**config.mk**
```make
export PLATFORM = asap7
export DESIGN_NAME = moore_seq_detector
export DESIGN_NICKNAME = d
export VERILOG_FILES = /design/src/rtl/moore_seq_detector.sv
export SDC_FILE = /design/constraint.sdc
export NUM_CORES = 1
export LEC_CHECK = 0
export ABC_CLOCK_PERIOD_IN_PS = 410
export BUFFER_PORTS_ARGS = -buffer_cell BUFx2_ASAP7_75t_R
export CORE_UTILIZATION = 45
export CORNER = WC
export CTS_CLUSTER_DIAMETER = 10
export CTS_CLUSTER_SIZE = 20
export DETAILED_ROUTE_END_ITERATION = 7
export GPL_TIMING_DRIVEN = 0
export PLACE_DENSITY_LB_ADDON = 0.1
export REMOVE_ABC_BUFFERS = 1
export SYNTH_ARGS = -nofsm -noshare
export SYNTH_HDL_FRONTEND = slang
export SYNTH_SLANG_ARGS = --single-unit
export TNS_END_PERCENT = 1
```
**constraint.sdc**
```tcl
# times in ps, capacitances in fF
create_clock -name clk -period 410 [get_ports clk]
set_clock_uncertainty 10 [all_clocks]
set_input_delay 20.5 -clock clk [delete_from_list [all_inputs] [get_ports clk]]
set_output_delay 20.5 -clock clk [all_outputs]
set_load 0.5 [all_outputs]
```
**src/rtl/moore_seq_detector.sv**
```systemverilog
// Serial pattern detector (Moore FSM), overlap-selectable, with saturating match counter.
// Ports: clk/reset_n (async active-low), enable gates sampling of data_in, clear = sync clear;
//        match/state_out decoded from state register, match_count/count_sat from counter register.
module moore_seq_detector #(
  parameter int               PAT_W   = 4,
  parameter logic [PAT_W-1:0] PATTERN = 4'b1011,
  parameter bit               OVERLAP = 1'b1,
  parameter int               CNT_W   = 8,
  localparam int              SW      = $clog2(PAT_W + 1)
) (
  input  logic             clk,
  input  logic             reset_n,
  input  logic             enable,
  input  logic             data_in,
  input  logic             clear,
  output logic             match,
  output logic [SW-1:0]    state_out,
  output logic [CNT_W-1:0] match_count,
  output logic             count_sat
);

  // Next-state table indexed by {state, bit}; entry = new matched-prefix length.
  typedef logic [2*(PAT_W+1)-1:0][SW-1:0] tbl_t;

  // Built at elaboration from the KMP failure function of PATTERN.
  // PATTERN[PAT_W-1] is the first bit received, so pattern position i is PATTERN[PAT_W-1-i].
  function automatic tbl_t build_tbl();
    tbl_t t;
    int   fail [PAT_W+1];
    int   k;
    int   nxt;
    t       = '0;
    fail[0] = 0;
    fail[1] = 0;
    k       = 0;
    for (int i = 1; i < PAT_W; i++) begin
      while (k > 0 && PATTERN[PAT_W-1-i] != PATTERN[PAT_W-1-k]) k = fail[k];
      if (PATTERN[PAT_W-1-i] == PATTERN[PAT_W-1-k]) k++;
      fail[i+1] = k;
    end
    // Rows are filled in ascending state order; fail[s] < s, so every
    // fallback row referenced below has already been computed.
    for (int s = 0; s <= PAT_W; s++) begin
      for (int b = 0; b < 2; b++) begin
        if (s == PAT_W) begin
          // Full match: either keep the longest border or start over from S0.
          nxt = OVERLAP ? int'(t[2*fail[PAT_W]+b]) : int'(t[b]);
        end else if (PATTERN[PAT_W-1-s] == b[0]) begin
          nxt = s + 1;
        end else if (s == 0) begin
          nxt = 0;
        end else begin
          nxt = int'(t[2*fail[s]+b]);
        end
        t[2*s+b] = SW'(nxt);
      end
    end
    return t;
  endfunction

  localparam tbl_t NEXT_TBL = build_tbl();

  typedef enum logic [SW-1:0] {
    S0      = '0,
    S_MATCH = SW'(PAT_W)
  } state_t;

  state_t           state;
  state_t           state_nxt;
  state_t           step_state;
  logic [CNT_W-1:0] count_nxt;
  logic             sat_nxt;

  always_ff @(posedge clk or negedge reset_n) begin
    if (!reset_n) begin
      state       <= S0;
      match_count <= '0;
      count_sat   <= 1'b0;
    end else begin
      state       <= state_nxt;
      match_count <= count_nxt;
      count_sat   <= sat_nxt;
    end
  end

  always_comb begin
    step_state = state_t'(NEXT_TBL[{state, data_in}]);
    state_nxt  = state;
    count_nxt  = match_count;
    sat_nxt    = count_sat;
    if (clear) begin
      state_nxt = S0;
      count_nxt = '0;
      sat_nxt   = 1'b0;
    end else if (int'(state) > PAT_W) begin
      // Unused encoding: recover to S0 regardless of enable.
      state_nxt = S0;
    end else if (enable) begin
      state_nxt = step_state;
      // count_sat is only ever set together with an all-ones count, so it
      // doubles as the saturation guard.
      if (step_state == S_MATCH && !count_sat) begin
        count_nxt = match_count + 1'b1;
        sat_nxt   = &count_nxt;
      end
    end
  end

  assign match     = (state == S_MATCH);
  assign state_out = state;

endmodule

```
Word level (Yosys, flattened, before mapping):

Memories as Yosys holds them, arrays and structs flattened.
Cells that the tools add are included.
W data, S select, Z words.

* order comparisons: 2
* equal/unequal tests: 3
* add/sub/neg operators: 1
* muxes and demuxes: 12
* reductions and logical operators: 7

Operators by type and width (count)
* $mux W8: 4
* $mux W3: 4
* $add A8 B1 Y8 const B: 1
* $reduce_and A8 Y1: 1
* $eq A3 B3 Y1 const B: 2
* $lt A4 B5 Y1 const B: 1
* $mux W1: 4
* $reduce_bool A2 Y1: 2
* $gt A3 B3 Y1 const B: 1
* $reduce_and A3 Y1: 1
* $reduce_bool A3 Y1: 1
* $ne A2 B2 Y1 const B: 1
* $logic_and A1 B1 Y1: 1
* $logic_not A1 Y1: 1

* register bits after elaboration: 12
* bits of input ports: 5
* memories: 1
* memory bits (read-only): 48

Memory list
* (name not given): depth 16, bits a word 3, read ports 1, clocked after memory_dff 0, write ports 0, line 87 `step_state = state_t'(NEXT_TBL[{state, data_in}]);`

Longest topological paths before layout:

Gate-level depths: netlist (run 1).

* depth in word-level cells: 8
* depth in mapped cells: 5
* depth with buffers taken out: 4

Worst setup path after synthesis (run 1):

OpenSTA, ideal clock, no wires.

* path type: register to register
* start: register match_count[2]
* end: register count_sat
* data arrival time: 348.8 ps
* setup slack: 14.5 ps
* stages on the path, launching flop included: 5
* period minus slack after synthesis: 395.5 ps
* cell sequence: DFFASRHQNx1 > OR4x1 > XNOR2x1 > OR5x2 > OAI21x1

* longest elaborated chain between the ends: 6

Ends and longest elaborated chain
* start: declaration: line 18 `output logic [CNT_W-1:0] match_count,`
* start signal: assignment: line 81 `match_count <= count_nxt;`
* $add A8 B1 Y8: line 103 `count_nxt = match_count + 1'b1;`
* $reduce_and A8 Y1: line 104 `sat_nxt = &count_nxt;`
* $mux W1: line 102 `if (step_state == S_MATCH && !count_sat) begin`
* $mux W1: line 98 `end else if (enable) begin`
* $mux W1: line 95 `end else if (int'(state) > PAT_W) begin`
* $mux W1: line 91 `if (clear) begin`
* end signal: assignment: line 82 `count_sat <= sat_nxt;`
* end: declaration: line 19 `output logic count_sat`

No other way between the ends. The select of a mux whose other input is x is not followed.
A chain may end at the register's enable or synchronous reset.

Worst setup path after layout (run 1):

* start: register state[1] (netlist: state_out[1])
* end: register match_count[6]

* longest elaborated chain between the ends: 6
* elaborated cells on any way between the ends: 8

Ends and longest elaborated chain
* start: declaration: line 68 `state_t state;`
* start signal: assignment: line 80 `state <= state_nxt;`
* $mem_v2 Z16 W3
* $mux W3 (not written as such): line 87
* $eq A3 B3 Y1: line 102
* $logic_and A1 B1 Y1: line 102
* $reduce_bool A2 Y1 (no source line)
* $reduce_and A3 Y1 (no source line) (*)

Every way passes the cells marked *; elsewhere a longest branch is shown, timed or not. The select of a mux whose other input is x is not followed.

==> results of run 1 <==
## final cells by class
| class | instances | area (sq um) |
|---|---|---|
| Fill cell | 141 | 9.33 |
| Multi-Input combinational cell | 53 | 5.89 |
| Sequential cell | 12 | 4.55 |
| Timing Repair Buffer | 28 | 2.04 |
| Tap cell | 36 | 1.05 |
| Inverter | 16 | 0.802 |
| Tie cell | 12 | 0.525 |
| Clock buffer | 3 | 0.219 |
## per-stage QoR
step	setup WS, ps	cell area [sq um]
global placement	-4.03	14.0
global route	-1.60	15.1
finish	11.9	15.1
CTS	1.14	14.7
floorplan	10.3	11.8
detailed placement	-6.47	14.0
## cell usage in the layout, fill, tap and decap left out
| master | instances |
|---|---|
| INVx4 | 1 |
| AND2x2 | 2 |
| OA211x2 | 1 |
| AND4x1 | 1 |
| XNOR2x1 | 1 |
| DFFASRHQNx1 | 12 |
| AND4x2 | 1 |
| OR5x2 | 1 |
| INVx1 | 11 |
| AND3x1 | 8 |
| OR2x2 | 2 |
| TIEHIx1 | 12 |
| OA31x2 | 2 |
| AND5x1 | 4 |
| OR4x1 | 2 |
| OR3x1 | 3 |
| OAI21x1 | 1 |
| AO21x1 | 4 |
| INVx2 | 4 |
| BUFx2 | 31 |
| AO21x2 | 1 |
| OR5x1 | 3 |
| NOR2x1 | 5 |
| AO31x2 | 2 |
| NOR3x1 | 1 |
| OR4x2 | 2 |
| OA21x2 | 6 |
## worst max-delay path, delay by kind of cell (launching register included)
kind	cells	cell delay (ps)
buf+inv	1	29
flops	1	131
simple gates	2	162
compound gates	1	39
## metal layers
metal,vias to the layer above,GRT usage (%),part of all wire (%)
M6,0,0,0
M1,370,-,-
M3,49,10.6,45
M2,503,14.3,42
M7,-,0,0
M4,11,2.92,9.9
M5,0,2.13,3.0
## flip-flops by register name, summed over array words and instances, names as in the netlist
name and flops:
count_sat 1, state_out 3, match_count 8
## final timing paths
kind	endpoint	slack [ps]	cells past startpoint
min reg2reg	count_sat	110	1
min	match_count[5]	-1	3
min in group asynchronous	match_count[5]	17	4
max	match_count[6]	12	4
max reg2reg	match_count[6]	12	4
max in group asynchronous	count_sat	345	4
## kinds of logic (layout without fill, tap and decap cells)
kind of cell    Yosys count  in the layout  synth area share, %
simple gates             35             35                 30.1
buf+inv                  19             47                 9.91
compound gates           17             17                 18.9
flops                    12             12                 39.1
other cells               1             12                0.376
xor+xnor                  1              1                 1.51
## where the power goes
part	total (mW)	switching (mW)	internal, mW
clock network	0.0143	0.00841	0.00587
logic	0.00543	0.00313	0.00216
registers	0.0156	0.000383	0.0152
total	0.0353	0.0119	0.0232
## what timing repair did
action | 4_1_cts | 5_1_grt
setup endpoints to repair | 2 | 2
resized for setup | 0 | 1
setup buffers | 1 | 5
hold buffers | 5 | 0
endpoints found under the hold margin | 14 | 0
==> impl_results.html, run 1 <==
<table>
<tr><th>Metric</th><th>Value</th></tr>
<tr><th colspan="2">Worst setup path</th></tr>
<tr><td>R2R Path Start</td><td>state_out[1]</td></tr>
<tr><td>Nature of the critical path startpoint</td><td>flip-flop</td></tr>
<tr><td>Critical path's slowest cell</td><td>DFFASRHQNx1</td></tr>
<tr><td>Most common cell on crit path</td><td>AND5x1</td></tr>
<tr><td>Critical path startpoint</td><td>state_out[1]</td></tr>
<tr><td>Critical path class</td><td>flip-flop to flip-flop</td></tr>
<tr><td>Category of the worst setup path capture point</td><td>flip-flop</td></tr>
<tr><td>Crit path arrival time</td><td>421 ps</td></tr>
<tr><td>Worst-path maximum fanout</td><td>7</td></tr>
<tr><td>Req. time, crit path</td><td>433 ps</td></tr>
<tr><td>Series of cell instances along the critical path</td><td>INVx2 -&gt; AND5x1 -&gt; AND5x1 -&gt; OA21x2</td></tr>
<tr><td>Stage delay of the slowest cell on the critical path</td><td>131 ps</td></tr>
<tr><th colspan="2">Route</th></tr>
<tr><td>Number of nets with antenna violations after detailed routing</td><td>0</td></tr>
<tr><td>DR DRC count</td><td>0</td></tr>
<tr><td>Length of the first detailed-routing pass in iterations</td><td>3</td></tr>
<tr><td>First-iteration detailed-routing DRC count</td><td>20</td></tr>
<tr><td>Per-cell routed wire length</td><td>1.46 um</td></tr>
<tr><td>Vias</td><td>933</td></tr>
<tr><td>Via density</td><td>5.83</td></tr>
<tr><td>M3 routed wirelength</td><td>105 um</td></tr>
<tr><td>WL final</td><td>233 um</td></tr>
<tr><td>Routed M2 length</td><td>98 um</td></tr>
<tr><td>Detailed-routed wire length on M4</td><td>23 um</td></tr>
<tr><th colspan="2">Timing</th></tr>
<tr><td>Number of failing hold endpoints at the final stage</td><td>1</td></tr>
<tr><td>Slew Limit Fails</td><td>0</td></tr>
<tr><td>Setup Total Neg Slack</td><td>0 ps</td></tr>
<tr><td>Fmax</td><td>2.51 GHz</td></tr>
<tr><td>Final critical-path share of the clock period</td><td>97.1%</td></tr>
<tr><td>Min cycle time layout</td><td>398 ps</td></tr>
<tr><td># setup viols final</td><td>0</td></tr>
<tr><td>Measured slew at the worst slew-check pin</td><td>119 ps</td></tr>
<tr><td>Normalized max-slew margin</td><td>62.9%</td></tr>
<tr><td>Worst Hold Slack</td><td>-1.11 ps</td></tr>
<tr><th colspan="2">Die</th></tr>
<tr><td>Core area</td><td>24.4 sq um</td></tr>
<tr><td>Horizontal die dimension</td><td>7.08 um</td></tr>
<tr><td>Die boundary height</td><td>7.08 um</td></tr>
<tr><td>Top Ports</td><td>18</td></tr>
<tr><td>Starting density of the core</td><td>47.6%</td></tr>
<tr><td>Number of standard-cell rows in the floorplan</td><td>18</td></tr>
<tr><td>Floorplan die area</td><td>50.1 sq um</td></tr>
<tr><th colspan="2">Power and ir drop</th></tr>
<tr><td>Leak pwr</td><td>168 nW</td></tr>
<tr><td>Peak supply drop</td><td>0.00122 V</td></tr>
<tr><td>Total power divided by cell area</td><td>2340 nW/um^2</td></tr>
<tr><td>Power after layout</td><td>0.0353 mW</td></tr>
<tr><th colspan="2">Final layout</th></tr>
<tr><td>Share of cells above drive strength 1</td><td>45.2%</td></tr>
<tr><td>Net count, final</td><td>131</td></tr>
<tr><td>Area added between synthesis and finish</td><td>29.7%</td></tr>
<tr><td>Layout Cells excl Fill</td><td>160</td></tr>
<tr><td>Core utilization of the finished layout</td><td>61.8%</td></tr>
<tr><td>Antenna Diode Count</td><td>0</td></tr>
<tr><th colspan="2">Logic synthesis</th></tr>
<tr><td>Top FF cell, synth</td><td>DFFASRHQNx1</td></tr>
<tr><td>Top-area cell type share of the netlist area</td><td>39.1%</td></tr>
<tr><td>Number of synthesized register bits</td><td>12</td></tr>
<tr><td>Sequential area share after synthesis</td><td>39.1%</td></tr>
<tr><td>Post-synth top cells</td><td>12 x DFFASRHQNx1, 11 x INVx1, 8 x AND3x1</td></tr>
<tr><td>Async set-reset flop share out of synthesis</td><td>100%</td></tr>
<tr><td>Cell accounting for the most synthesized area</td><td>DFFASRHQNx1</td></tr>
<tr><td>Number of library cell types mapped by synthesis</td><td>29</td></tr>
<tr><td>Synth warnings</td><td>1</td></tr>
<tr><td>Number of instances in the synthesized netlist</td><td>85</td></tr>
<tr><td>Avg Cell Area, Syn</td><td>0.137 sq um</td></tr>
<tr><td>Library cell with the highest instance count after synthesis</td><td>DFFASRHQNx1</td></tr>
<tr><td>Post-Syn Area</td><td>11.6 sq um</td></tr>
<tr><td>Top cells by area, synth</td><td>DFFASRHQNx1 39%, AND3x1 6.0%, OA21x2 5.3%</td></tr>
<tr><th colspan="2">Clocking</th></tr>
<tr><td>Maximum level of the CTS H-tree</td><td>1</td></tr>
<tr><td>Clock buffer depth</td><td>2</td></tr>
<tr><td>Clock insertion delay at the later pin of the skew report</td><td>60 ps</td></tr>
<tr><td>Total clock buffers created by CTS</td><td>3</td></tr>
<tr><td>CTS root buf</td><td>BUFx2</td></tr>
<tr><td>TritonCTS clock tree</td><td>done</td></tr>
<tr><td>TritonCTS Sinks</td><td>12</td></tr>
<tr><td>Post-CTS clock slew at the launch and capture registers of the worst setup and hold paths</td><td>34 ps</td></tr>
<tr><th colspan="2">GRT</th></tr>
<tr><td>Global route overflow</td><td>0</td></tr>
<tr><td>Maximum number of pins on one net before global-route repair</td><td>13</td></tr>
<tr><td>All-Layer GR Usage</td><td>6.04%</td></tr>
<tr><td>Wire length of the first global-routing pass</td><td>388 um</td></tr>
<tr><td>Number of global-route vias before repair</td><td>864</td></tr>
<tr><th colspan="2">Run status</th></tr>
<tr><td>Status</td><td>finished, violations left</td></tr>
<tr><td>Failing checks</td><td>hold timing</td></tr>
<tr><th colspan="2">Job</th></tr>
<tr><td>Number of maximum-capacitance violations</td><td>0</td></tr>
<tr><th colspan="2">Min path</th></tr>
<tr><td>Hold WC Path Type</td><td>input port to flip-flop</td></tr>
<tr><td>Hold path startpoint</td><td>clear</td></tr>
<tr><th colspan="2">Placed design</th></tr>
<tr><td>Weighted congestion at the end of routability-driven global placement</td><td>0.500</td></tr>
<tr><td>Total of buffers placed on input and output ports</td><td>17</td></tr>
<tr><td>Post-Place Cells</td><td>146</td></tr>
<tr><td>Total half-perimeter wirelength after legalization and detailed placement</td><td>170 um</td></tr>
</table>
Power figures use the tool's default switching activity.
==> inputs of run 2 (changes only) <==
HOLD_SLACK_MARGIN = 8.0   (was unset)
MAX_ROUTING_LAYER = M5   (was unset)
SLEW_MARGIN = 10   (was unset)
==> impl_results.html, run 2 (synthesized netlist as in run 1, its figures left out) <==
<table>
<tr><th>Metric</th><th>Value</th></tr>
<tr><th colspan="2">Route</th></tr>
<tr><td>First-iteration detailed-routing DRC count</td><td>29</td></tr>
<tr><td>Length of the first detailed-routing pass in iterations</td><td>2</td></tr>
<tr><td>Number of nets with antenna violations after detailed routing</td><td>0</td></tr>
<tr><td>Vias</td><td>934</td></tr>
<tr><td>Via density</td><td>5.84</td></tr>
<tr><td>Per-cell routed wire length</td><td>1.46 um</td></tr>
<tr><td>DR DRC count</td><td>0</td></tr>
<tr><td>WL final</td><td>234 um</td></tr>
<tr><th colspan="2">GRT</th></tr>
<tr><td>Maximum number of pins on one net before global-route repair</td><td>13</td></tr>
<tr><td>Global route overflow</td><td>0</td></tr>
<tr><td>All-Layer GR Usage</td><td>7.90%</td></tr>
<tr><td>Number of global-route vias before repair</td><td>870</td></tr>
<tr><td>Wire length of the first global-routing pass</td><td>387 um</td></tr>
<tr><th colspan="2">Timing</th></tr>
<tr><td>Number of failing hold endpoints at the final stage</td><td>0</td></tr>
<tr><td>Min cycle time layout</td><td>399 ps</td></tr>
<tr><td>Slew Limit Fails</td><td>0</td></tr>
<tr><td>Setup ws final</td><td>11.4 ps</td></tr>
<tr><td># setup viols final</td><td>0</td></tr>
<tr><td>Fmax</td><td>2.51 GHz</td></tr>
<tr><td>Final critical-path share of the clock period</td><td>97.2%</td></tr>
<tr><td>Normalized max-slew margin</td><td>62.4%</td></tr>
<tr><td>Measured slew at the worst slew-check pin</td><td>120 ps</td></tr>
<tr><th colspan="2">Clocking</th></tr>
<tr><td>Post-CTS clock slew at the launch and capture registers of the worst setup and hold paths</td><td>31 ps</td></tr>
<tr><td>Maximum level of the CTS H-tree</td><td>1</td></tr>
<tr><td>Clock insertion delay at the later pin of the skew report</td><td>59 ps</td></tr>
<tr><td>CTS root buf</td><td>BUFx2</td></tr>
<tr><td>TritonCTS clock tree</td><td>done</td></tr>
<tr><td>Clock buffer depth</td><td>2</td></tr>
<tr><td>TritonCTS Sinks</td><td>12</td></tr>
<tr><td>Total clock buffers created by CTS</td><td>3</td></tr>
<tr><th colspan="2">Worst setup path</th></tr>
<tr><td>Critical path class</td><td>flip-flop to flip-flop</td></tr>
<tr><td>Nature of the critical path startpoint</td><td>flip-flop</td></tr>
<tr><td>Critical path's slowest cell</td><td>DFFASRHQNx1</td></tr>
<tr><td>Series of cell instances along the critical path</td><td>INVx2 -&gt; AND5x1 -&gt; AND5x1 -&gt; OA21x2</td></tr>
<tr><td>Sum of buffers and inverters on the critical path</td><td>1</td></tr>
<tr><td>Stage delay of the slowest cell on the critical path</td><td>131 ps</td></tr>
<tr><td>Category of the worst setup path capture point</td><td>flip-flop</td></tr>
<tr><td>Most common cell on crit path</td><td>AND5x1</td></tr>
<tr><td>Req. time, crit path</td><td>431 ps</td></tr>
<tr><td>Worst-path maximum fanout</td><td>7</td></tr>
<tr><td>Crit path arrival time</td><td>420 ps</td></tr>
<tr><td>Dominant delay contributor by cell family on the critical path</td><td>simple AND/OR/NAND/NOR gates</td></tr>
<tr><th colspan="2">Min path</th></tr>
<tr><td>Hold WC Path Type</td><td>input port to flip-flop</td></tr>
<tr><th colspan="2">Final layout</th></tr>
<tr><td>Net count, final</td><td>131</td></tr>
<tr><td>Most common cell after layout, fill and taps aside</td><td>BUFx2</td></tr>
<tr><td>Register ranked first by flip-flop count</td><td>match_count</td></tr>
<tr><td>Most frequent cells in the layout</td><td>31 x BUFx2, 12 x DFFASRHQNx1, 12 x TIEHIx1, 11 x INVx1, 8 x AND3x1</td></tr>
<tr><td>Share of cells above drive strength 1</td><td>45.2%</td></tr>
<tr><td>Area added between synthesis and finish</td><td>29.7%</td></tr>
<tr><td>FILL cells</td><td>141</td></tr>
<tr><td>Number of flip-flops under the largest register name</td><td>8</td></tr>
<tr><td>Antenna Diode Count</td><td>0</td></tr>
<tr><td>Layout Cells excl Fill</td><td>160</td></tr>
<tr><th colspan="2">Power and ir drop</th></tr>
<tr><td>Total power divided by cell area</td><td>2320 nW/um^2</td></tr>
<tr><td>Peak supply drop</td><td>0.00121 V</td></tr>
<tr><td>Sequential share of power</td><td>44.5%</td></tr>
<tr><td>Fraction of power consumed by combinational cells</td><td>15.5%</td></tr>
<tr><td>Net switching power figure</td><td>0.0116 mW</td></tr>
<tr><td>Net Sw Frac</td><td>33.2%</td></tr>
<tr><td>Internal cell power</td><td>0.0232 mW</td></tr>
<tr><td>Power after layout</td><td>0.0350 mW</td></tr>
<tr><td>Fraction of power consumed by the clock network</td><td>40.0%</td></tr>
<tr><td>Leak pwr</td><td>168 nW</td></tr>
<tr><th colspan="2">Placed design</th></tr>
<tr><td>Post-Place Cells</td><td>146</td></tr>
<tr><td>Total half-perimeter wirelength after legalization and detailed placement</td><td>170 um</td></tr>
<tr><td>Total of buffers placed on input and output ports</td><td>17</td></tr>
<tr><td>Pre-CTS WS</td><td>-6.49 ps</td></tr>
<tr><td>Weighted congestion at the end of routability-driven global placement</td><td>0.565</td></tr>
<tr><th colspan="2">Die</th></tr>
<tr><td>Core area</td><td>24.4 sq um</td></tr>
<tr><td>Die boundary height</td><td>7.08 um</td></tr>
<tr><td>Number of standard-cell rows in the floorplan</td><td>18</td></tr>
<tr><td>Floorplan die area</td><td>50.1 sq um</td></tr>
<tr><td>Starting density of the core</td><td>47.6%</td></tr>
<tr><td>Horizontal die dimension</td><td>7.08 um</td></tr>
<tr><td>Top Ports</td><td>18</td></tr>
<tr><th colspan="2">Run status</th></tr>
<tr><td>Status</td><td>complete, no violations</td></tr>
<tr><th colspan="2">Job</th></tr>
<tr><td>Number of maximum-capacitance violations</td><td>0</td></tr>
</table>
run 2: cell counts in the layout (fill, tap and decap cells not counted):
Identical to the previous run, type by type.
run 2: area by class of cell:
class / instances / area, sq um / share of cell area, %
Tie cell: 12 / 0.525 / 3.48
Multi-Input combinational cell: 53 / 5.89 / 39.1
Clock buffer: 3 / 0.219 / 1.45
Timing Repair Buffer: 28 / 2.04 / 13.5
Tap cell: 36 / 1.05 / 6.96
Sequential cell: 12 / 4.55 / 30.2
Inverter: 16 / 0.802 / 5.32
run 2: power by group through the flow:
stage / Combinational [mW] / Clock (mW) / Sequential [mW]
2_1_floorplan: 0.00268 / 0 / 0.0159
3_3_place_gp: 0.00475 / 0 / 0.0160
3_5_place_dp: 0.00480 / 0 / 0.0160
4_1_cts: 0.00543 / 0.0144 / 0.0156
5_1_grt: 0.00580 / 0.0153 / 0.0156
6_report: 0.00542 / 0.0140 / 0.0156
run 2: worst min-delay path: cells and delay by family:
kind                   cells  cell delay, ps
AO/OA/AOI/OAI              1              34
buffers and inverters      1              29
AND/OR/NAND/NOR            1              25
run 2: layer usage:
metal	part of all wire (%)	wire length, um	global-route usage (%)
M7	0	0	-
M6	0	0	-
M5	3.0	7	2.22
M4	8.5	20	2.25
M3	44	104	10.8
M2	44	102	14.7
run 2: worst paths after layout:
path	from	endpoint	slack [ps]	cells after the start
min in group asynchronous	reset_n	state_out[0]	18	4
hold reg to reg	count_sat	count_sat	111	1
setup / recovery	state_out[1]	match_count[6]	11	4
setup reg to reg	state_out[1]	match_count[6]	11	4
hold / removal	data_in	state_out[0]	14	3
max in group asynchronous	reset_n	count_sat	345	4
run 2: metrics by stage:
step | instance area (sq um) | hold WS (ps) | TNS [ps] | util (%)
final | 15.1 | 14.5 | 0 | 61.8
after CTS | 14.7 | 12.3 | 0 | 60.2
after detailed placement | 14.0 | 23.3 | -6.81 | 57.5
after global routing | 15.1 | 11.7 | -1.60 | 61.8
after floorplan | 11.8 | -17.7 | 0 | -
after global placement | 14.0 | 23.7 | -4.05 | 57.5
run 2: what timing repair did:
item	CTS	global route
endpoints found under the setup margin	2	2
pin swaps	0	0
hold buffers	5	0
cloned	0	0
gates resized for setup	0	1
setup buffers	1	5
endpoints found under the hold margin	15	0
==> inputs of run 3 (changes only) <==
CORE_UTILIZATION = 30   (was 45)
PLACE_DENSITY = 0.58   (was unset)
PLACE_DENSITY_LB_ADDON = unset   (was 0.1)
==> impl_results.html, run 3 (synthesized netlist as in run 1, its figures left out) <==
<table>
<tr><th>Metric</th><th>Value</th></tr>
<tr><th colspan="2">Worst setup path</th></tr>
<tr><td>Worst-path maximum fanout</td><td>7</td></tr>
<tr><td>Category of the worst setup path capture point</td><td>flip-flop</td></tr>
<tr><td>Nature of the critical path startpoint</td><td>flip-flop</td></tr>
<tr><td>Req. time, crit path</td><td>440 ps</td></tr>
<tr><td>Series of cell instances along the critical path</td><td>INVx2 -&gt; AND5x1 -&gt; AND5x1 -&gt; OA21x2</td></tr>
<tr><td>Stage delay of the slowest cell on the critical path</td><td>134 ps</td></tr>
<tr><td>Crit path arrival time</td><td>431 ps</td></tr>
<tr><td>Critical path's slowest cell</td><td>DFFASRHQNx1</td></tr>
<tr><td>Sum of buffers and inverters on the critical path</td><td>1</td></tr>
<tr><td>Most common cell on crit path</td><td>AND5x1</td></tr>
<tr><td>Critical path class</td><td>flip-flop to flip-flop</td></tr>
<tr><td>Dominant delay contributor by cell family on the critical path</td><td>simple AND/OR/NAND/NOR gates</td></tr>
<tr><th colspan="2">Power and ir drop</th></tr>
<tr><td>Power after layout</td><td>0.0428 mW</td></tr>
<tr><td>Leak pwr</td><td>170 nW</td></tr>
<tr><td>Fraction of power consumed by the clock network</td><td>50.9%</td></tr>
<tr><td>Net Sw Frac</td><td>30.6%</td></tr>
<tr><td>Total power divided by cell area</td><td>2770 nW/um^2</td></tr>
<tr><td>Internal cell power</td><td>0.0295 mW</td></tr>
<tr><td>Net switching power figure</td><td>0.0131 mW</td></tr>
<tr><td>Fraction of power consumed by combinational cells</td><td>12.7%</td></tr>
<tr><td>Sequential share of power</td><td>36.3%</td></tr>
<tr><td>Peak supply drop</td><td>0.000722 V</td></tr>
<tr><th colspan="2">Final layout</th></tr>
<tr><td>Most frequent cells in the layout</td><td>30 x BUFx2, 12 x DFFASRHQNx1, 12 x TIEHIx1, 11 x INVx1, 8 x AND3x1</td></tr>
<tr><td>Share of cells above drive strength 1</td><td>45.2%</td></tr>
<tr><td>Most common cell after layout, fill and taps aside</td><td>BUFx2</td></tr>
<tr><td>Final non-filler cell area</td><td>15.4 sq um</td></tr>
<tr><td>Core utilization of the finished layout</td><td>42.1%</td></tr>
<tr><td>FILL cells</td><td>191</td></tr>
<tr><td>FF+latch area</td><td>4.55 sq um</td></tr>
<tr><td>Layout Cells excl Fill</td><td>168</td></tr>
<tr><td>Number of flip-flops under the largest register name</td><td>8</td></tr>
<tr><td>Combined area of the multi-input logic cells</td><td>5.89 sq um</td></tr>
<tr><td>Antenna Diode Count</td><td>0</td></tr>
<tr><td>Area added between synthesis and finish</td><td>32.6%</td></tr>
<tr><td>Register ranked first by flip-flop count</td><td>match_count</td></tr>
<tr><td>Net count, final</td><td>130</td></tr>
<tr><th colspan="2">Timing</th></tr>
<tr><td>Setup Total Neg Slack</td><td>0 ps</td></tr>
<tr><td>Slew Limit Fails</td><td>0</td></tr>
<tr><td>Min cycle time layout</td><td>401 ps</td></tr>
<tr><td>Normalized max-slew margin</td><td>63.2%</td></tr>
<tr><td>Number of failing hold endpoints at the final stage</td><td>0</td></tr>
<tr><td>Worst Hold Slack</td><td>12.0 ps</td></tr>
<tr><td># setup viols final</td><td>0</td></tr>
<tr><td>Unrepaired setup endpoints after global routing</td><td>true</td></tr>
<tr><td>Fmax</td><td>2.50 GHz</td></tr>
<tr><td>Setup ws final</td><td>9.32 ps</td></tr>
<tr><td>Final critical-path share of the clock period</td><td>97.7%</td></tr>
<tr><td>Measured slew at the worst slew-check pin</td><td>118 ps</td></tr>
<tr><th colspan="2">Die</th></tr>
<tr><td>Number of standard-cell rows in the floorplan</td><td>22</td></tr>
<tr><td>Die boundary height</td><td>8.22 um</td></tr>
<tr><td>Horizontal die dimension</td><td>8.22 um</td></tr>
<tr><td>Top Ports</td><td>18</td></tr>
<tr><td>Core area</td><td>36.6 sq um</td></tr>
<tr><td>Floorplan die area</td><td>67.6 sq um</td></tr>
<tr><td>Starting density of the core</td><td>31.8%</td></tr>
<tr><th colspan="2">Clocking</th></tr>
<tr><td>Clock insertion delay at the later pin of the skew report</td><td>63 ps</td></tr>
<tr><td>Post-CTS clock slew at the launch and capture registers of the worst setup and hold paths</td><td>40 ps</td></tr>
<tr><td>Total clock buffers created by CTS</td><td>3</td></tr>
<tr><td>Clock buffer depth</td><td>2</td></tr>
<tr><td>Maximum level of the CTS H-tree</td><td>1</td></tr>
<tr><td>CTS root buf</td><td>BUFx2</td></tr>
<tr><td>TritonCTS Sinks</td><td>12</td></tr>
<tr><td>TritonCTS clock tree</td><td>done</td></tr>
<tr><th colspan="2">Job</th></tr>
<tr><td>Number of maximum-capacitance violations</td><td>0</td></tr>
<tr><th colspan="2">Route</th></tr>
<tr><td>Via density</td><td>5.79</td></tr>
<tr><td>Vias</td><td>973</td></tr>
<tr><td>M3 routed wirelength</td><td>115 um</td></tr>
<tr><td>Number of nets with antenna violations after detailed routing</td><td>0</td></tr>
<tr><td>First-iteration detailed-routing DRC count</td><td>47</td></tr>
<tr><td>DR DRC count</td><td>0</td></tr>
<tr><td>Per-cell routed wire length</td><td>1.48 um</td></tr>
<tr><td>Length of the first detailed-routing pass in iterations</td><td>2</td></tr>
<tr><td>Detailed-routed wire length on M4</td><td>15 um</td></tr>
<tr><td>WL final</td><td>249 um</td></tr>
<tr><td>Routed M2 length</td><td>108 um</td></tr>
<tr><th colspan="2">Placed design</th></tr>
<tr><td>Pre-CTS WS</td><td>-4.19 ps</td></tr>
<tr><td>Placed standard-cell area</td><td>14.3 sq um</td></tr>
<tr><td>Post-Place Cells</td><td>154</td></tr>
<tr><td>Weighted congestion at the end of routability-driven global placement</td><td>0.537</td></tr>
<tr><td>Total half-perimeter wirelength after legalization and detailed placement</td><td>177 um</td></tr>
<tr><td>Total of buffers placed on input and output ports</td><td>17</td></tr>
<tr><th colspan="2">Min path</th></tr>
<tr><td>Hold WC Path Type</td><td>input port to flip-flop</td></tr>
<tr><th colspan="2">GRT</th></tr>
<tr><td>Wire length of the first global-routing pass</td><td>405 um</td></tr>
<tr><td>Global route overflow</td><td>0</td></tr>
<tr><td>All-Layer GR Usage</td><td>6.19%</td></tr>
<tr><td>M2 track utilization from global routing</td><td>11.0%</td></tr>
<tr><td>Number of global-route vias before repair</td><td>912</td></tr>
<tr><td>Maximum number of pins on one net before global-route repair</td><td>13</td></tr>
<tr><td>Global routing's busiest layer</td><td>M2</td></tr>
<tr><td>M4 usage</td><td>1.60%</td></tr>
<tr><td>M3 routing resource usage after global routing</td><td>8.77%</td></tr>
<tr><th colspan="2">Run status</th></tr>
<tr><td>Status</td><td>complete, no violations</td></tr>
</table>
run 3: cell type report:
| class | instances | area share (%) |
|---|---|---|
| Clock buffer | 4 | 2.55 |
| Multi-Input combinational cell | 53 | 38.2 |
| Sequential cell | 12 | 29.5 |
| Tap cell | 44 | 8.33 |
| Inverter | 16 | 5.20 |
| Tie cell | 12 | 3.41 |
| Timing Repair Buffer | 27 | 12.8 |
run 3: path summary, 6_finish.rpt:
kind | from | end | slack [ps] | cells past startpoint
setup / recovery | state_out[1] | match_count[6] | 9 | 4
hold / removal | data_in | state_out[0] | 12 | 3
setup reg to reg | state_out[1] | match_count[6] | 9 | 4
hold reg to reg | count_sat | count_sat | 110 | 1
max in group asynchronous | reset_n | state_out[0] | 343 | 4
min in group asynchronous | reset_n | match_count[5] | 14 | 4
run 3: worst reg2reg max path: cells and delay by family, from the launching register on:
| family | cells | stage delay [ps] |
|---|---|---|
| and+or+nand+nor | 2 | 166 |
| DFF | 1 | 134 |
| buffers and inverters | 1 | 30 |
| AOI/OAI and AO/OA | 1 | 39 |
run 3: power by group through the flow:
stage / registers [mW] / clock network (mW) / logic, mW
floorplan: 0.0159 / 0 / 0.00268
global placement: 0.0160 / 0 / 0.00477
detailed placement: 0.0160 / 0 / 0.00478
CTS: 0.0155 / 0.0216 / 0.00542
global route: 0.0155 / 0.0229 / 0.00577
finish: 0.0155 / 0.0218 / 0.00545
run 3: what timing repair did:
action	in CTS	in global routing
resized for setup	0	1
hold buffers	5	0
setup buffers	1	4
endpoints found under the hold margin	16	0
pin swaps	0	0
endpoints found under the setup margin	2	2
cloned	0	0
run 3: routing by layer:
layer	vias up	part of all wire, %
M7	-	0
M6	0	0
M5	0	4.0
M4	11	6.0
M3	47	46
M2	547	43
M1	368	-
